## src/rtl/wb_regfile_stage.sv

```systemverilog
`default_nettype none
// ============================================================================
// Module   : wb_regfile_stage
// Purpose  : Write-back stage. Selects the MEM/WB write-back value, commits it
//            into a 32x32 general-purpose register file, serves two
//            asynchronous decode read ports, exports the write-back bus to the
//            forwarding unit and counts retired register writes.
// Option   : WB_BYPASS_EN - when defined, both read ports see a same-cycle
//            write (write-through bypass). When undefined, reads return the
//            stored contents only.
// Revision : 1.0 - initial release
// ============================================================================
module wb_regfile_stage #(
  parameter int DATA_W = 32,
  parameter int NREGS  = 32,
  parameter int CNT_W  = 32
) (
  input  logic              clk,
  input  logic              rst_n,
  input  logic [DATA_W-1:0] ALUResult_in,
  input  logic [DATA_W-1:0] ReadData_in,
  input  logic [4:0]        WriteReg_in,
  input  logic [1:0]        WBControl_in,
  input  logic [4:0]        rs_addr,
  input  logic [4:0]        rt_addr,
  output logic [DATA_W-1:0] rs_data,
  output logic [DATA_W-1:0] rt_data,
  output logic              wb_we,
  output logic [4:0]        wb_addr,
  output logic [DATA_W-1:0] wb_data,
  output logic [CNT_W-1:0]  wb_count
);

  // Field positions inside the MEM/WB control bundle
  localparam int C_REGWRITE_BIT = 1;
  localparam int C_MEMTOREG_BIT = 0;

  logic [DATA_W-1:0] regs_q [NREGS];
  logic [CNT_W-1:0]  wb_count_q;
  logic [CNT_W-1:0]  wb_count_d;

  // Write-back bus: value select and effective enable ($0 is never written)
  always_comb begin
    wb_addr = WriteReg_in;
    wb_data = WBControl_in[C_MEMTOREG_BIT] ? ReadData_in : ALUResult_in;
    wb_we   = WBControl_in[C_REGWRITE_BIT] && (WriteReg_in != 5'd0);
  end

  // Register file commit; reset clears every entry immediately
  always_ff @(posedge clk or negedge rst_n) begin
    if (!rst_n) begin
      for (int i = 0; i < NREGS; i++) begin
        regs_q[i] <= '0;
      end
    end else if (wb_we) begin
      regs_q[wb_addr] <= wb_data;
    end
  end

  // Retired-write counter next state; wraps naturally modulo 2^CNT_W
  always_comb begin
    wb_count_d = wb_count_q;
    if (wb_we) begin
      wb_count_d = wb_count_q + CNT_W'(1);
    end
  end

  // Retired-write counter register
  always_ff @(posedge clk or negedge rst_n) begin
    if (!rst_n) begin
      wb_count_q <= '0;
    end else begin
      wb_count_q <= wb_count_d;
    end
  end

  assign wb_count = wb_count_q;

  // Asynchronous read ports; address 0 is hard-wired to zero
  always_comb begin
    rs_data = (rs_addr == 5'd0) ? '0 : regs_q[rs_addr];
    rt_data = (rt_addr == 5'd0) ? '0 : regs_q[rt_addr];
`ifdef WB_BYPASS_EN
    // wb_we already excludes $0, so the bypass can never expose a write to $0
    if (wb_we && (rs_addr == wb_addr)) begin
      rs_data = wb_data;
    end
    if (wb_we && (rt_addr == wb_addr)) begin
      rt_data = wb_data;
    end
`endif
  end

endmodule
`default_nettype wire
```

## config.mk

```make
export PLATFORM = asap7
export DESIGN_NAME = wb_regfile_stage
export DESIGN_NICKNAME = d
export VERILOG_FILES = /design/src/rtl/wb_regfile_stage.sv
export SDC_FILE = /design/constraint.sdc
export NUM_CORES = 2
export LEC_CHECK = 0
export BUFFER_PORTS_ARGS = -buffer_cell BUFx2_ASAP7_75t_R
export CAP_MARGIN = 20
export CORE_ASPECT_RATIO = 0.9
export CORE_MARGIN = 1
export CORE_UTILIZATION = 35
export CORNER = TC
export CTS_CLUSTER_SIZE = 20
export DETAILED_ROUTE_END_ITERATION = 10
export GPL_ROUTABILITY_DRIVEN = 0
export PLACE_DENSITY = 0.58
export SYNTH_ARGS = -nofsm -noshare
export SYNTH_HDL_FRONTEND = slang
export SYNTH_SLANG_ARGS = --single-unit
```

## constraint.sdc

```tcl
# times in ps, capacitances in fF
create_clock -name clk -period 300 [get_ports clk]
set_input_delay 15 -clock clk [delete_from_list [all_inputs] [get_ports clk]]
set_output_delay 15 -clock clk [all_outputs]
set_load 5 [all_outputs]
```

==> results.ini <==
[sta]
setup_violations = 64
totalNegativeSetupSlack_ps = -4830
post-route-period-util = 1.32
clock_skew_ps = 5.39
final-max-slew-violation-count = 0
setup_slack_ps = -96.2
fin_crit_ps = 396
fmax_mhz = 2520
hold_violations = 0
max-slew-margin-rel = 0.246
tightest_slew_ps = 241
worst_hold_slack_ps = 13.4
rsz0062_at_grt = true

[worst_setup_path]
cp-end-kind = primary output
cp.required_ps = 285
path_class = reg -> out
crit_family = compound AO/OA/AOI/OAI gates
arrival_ps = 381
crit_fanout = 3
crit_chain = NAND2x1, OA211x2, OR4x1, OA211x2, AO21x1, BUFx3
slowest_delay_ps = 83
critPathBufInv = 1
crit_top_cell = OA211x2
critPathSlowestCell = DFFASRHQNx1
cp-start-kind = flip-flop

[min_path]
hold_class = in -> reg

[detailed_routing]
firstDrtPassIters = 4
totalWireLength_microns = 35200
vias = 82700
post-route-drc-count = 0
post_drt_wl_per_cell_microns = 3.74
drt_iter0_drc = 2061
postRouteAntennaNets = 0
via_per_inst = 8.80

[global_routing]
grt_busiest_layer = M2
grt_pass1_wl_microns = 48200
grt_max_degree = 87
grt.m3_usage = 0.273
grt_pass1_vias = 68400
grt_util_m4 = 0.0515
overflow = 0
grt_usage = 0.138
grt_use_m2 = 0.327

[cells_and_area]
nFillCells = 13200
fin_nets = 8901
drive_above_1_share = 0.394
area_growth_pct = 17.2
fin_util = 0.412
finalNonFillerCells = 9399
n_antenna_cell = 0

[clock_network]
clock_latency_ps = 105
numCtsBuffers = 60
htree_levels = 2
cts.sinks = 1024
cts_tree = built
cts.reportedPaths.clkPinSlew_ps = 17
root_buffer = BUFx16f
cts.path.max_buffers = 3

[place]
hpwlAfterDp_microns = 24000
port_buffers = 216
dp.cells = 9062

[floorplanning]
row_count = 183
die_y_microns = 51.5
dieArea_sq_um = 2940
start_util = 0.351
core_area_sq_um = 2720
ioPinCount = 217
dieWidth_microns = 57.0

[power]
power_density_nw_per_um2 = 13300
p_leak_nw = 862
max-vdd-ir-drop_mv = 7.18

[synth]
syn_inst = 7270
ys_seq_elements = 1024
ys.warnings.count = 1
syn_area_per_cell_sq_um = 0.131
yosysUniqueCellTypes = 35
synth_top_area_share = 0.407
yosys-top-cells-area = DFFASRHQNx1 41%, OA21x2 11%, NAND2x1 11%
yosysTopAreaCell = DFFASRHQNx1
ys_seq_area_frac = 0.407
synthesis.area_sq_um = 954

[flow_run]
cap_violations = 0

[outcome]
status = finished with violations
violations = setup timing

report_power, final:
| part | internal [W] | total [W] | switching (W) |
|---|---|---|---|
| Clock | 0.00218 | 0.00372 | 0.00153 |
| Combinational | 0.00302 | 0.00545 | 0.00242 |
| Sequential | 0.00495 | 0.00569 | 0.000735 |
repair_timing:
action                                  4_1_cts  5_1_grt
hold buffers                                 58        0
setup buffers                               140       47
hold endpoints to repair                    957        0
pin swaps                                   188      117
endpoints found under the setup margin       67       69
resized for setup                           187        5
worst min-delay path, stage by stage:
cell and delay, ps:
BUFx2 15, AO21x1 37, BUFx3 35, OA21x2 25
synth_stat cells:
| cell type | instances |
|---|---|
| AO21x1 | 886 |
| OR3x2 | 1 |
| INVx1 | 523 |
| OR3x1 | 264 |
| NOR2x1 | 94 |
| DFFASRHQNx1 | 1024 |
| BUFx6f | 3 |
| INVx2 | 2 |
| OR2x2 | 61 |
| AND3x1 | 91 |
| AO33x2 | 22 |
| OR4x1 | 58 |
| BUFx2 | 700 |
| AOI22x1 | 66 |
| BUFx4f | 1 |
| AO221x1 | 64 |
| OA211x2 | 639 |
| TIEHIx1 | 1 |
| OR5x2 | 1 |
| XNOR2x2 | 26 |
| AOI211x1 | 42 |
| AO32x1 | 1 |
| AOI21x1 | 45 |
| OR4x2 | 1 |
| AND4x1 | 2 |
| OA21x2 | 1060 |
| AO22x1 | 6 |
| XNOR2x1 | 4 |
| NAND2x2 | 2 |
| AOI221x1 | 1 |
| OAI21x1 | 20 |
| NAND2x1 | 1183 |
| OR5x1 | 4 |
| BUFx3 | 49 |
| AND2x2 | 323 |
cells by family after synthesis:
logic type | after synthesis | synth area share
AND/OR/NAND/NOR | 2085 | 0.192
AO/OA/AOI/OAI | 2852 | 0.313
flip-flops | 1024 | 0.407
other | 1 | 0.0000459
buffers and inverters | 1278 | 0.0827
XOR/XNOR | 30 | 0.00510
metrics by stage:
stage / instance area (sq um) / power [W] / setup WS, ps
2_1_floorplan: 999 / 0.00979 / -1.91
3_3_place_gp: 1060 / 0.0108 / -57.4
3_5_place_dp: 1060 / 0.0108 / -59.8
4_1_cts: 1110 / 0.0147 / -111
5_1_grt: 1120 / 0.0152 / -106
6_report: 1120 / 0.0148 / -96.2
routing by layer:
metal	vias up	share of wire	wire length [microns]
M4	563	0.16	5700
M7	-	0.00023	8
M1	26900	-	-
M6	4	0.00014	5
M5	15	0.026	920
M3	7640	0.47	16500
M2	47500	0.34	12000
worst paths after layout:
kind	cells past startpoint	slack [ps]	endpoint	from
max in group asynchronous	6	136	regs_q[535]	rst_n
setup / recovery	6	-96	rt_data[5]	regs_q[133]
min in group asynchronous	5	23	regs_q[958]	rst_n
setup reg to reg	6	0.6	wb_count[30]	wb_count[14]
hold reg to reg	1	66	regs_q[420]	regs_q[420]
hold / removal	4	13	regs_q[259]	ALUResult_in[3]
state kept, by name, indices dropped and copies added, names as in the netlist:
| name | count |
|---|---|
| wb_count | 32 |
| regs_q | 992 |
cells in the final DEF, fill, tap and decap left out, types with 66 or more instances in the layout:
master          n
BUFx6f        350
NAND2x1      1183
BUFx2         211
AND2x2        320
OA21x2       1060
BUFx3         635
NOR2x1         94
OR3x1         263
AO21x1        862
AOI22x1        66
AND3x1         90
INVx1         516
DFFASRHQNx1  1024
TIEHIx1      1024
OA211x2       639
final cells by class:
cell class              instances  area [sq um]  share of cell area
multi-input cells            4967           487               0.436
flip-flops and latches       1024           388               0.347
repair buffers               1216           128               0.114
tie cells                    1024          44.8              0.0401
clock buffers                  83          29.2              0.0261
inverters                     525          23.2              0.0208
well taps                     551          16.1              0.0144
clock inverters                 9          1.09            0.000978
Power figures use the tool's default switching activity.
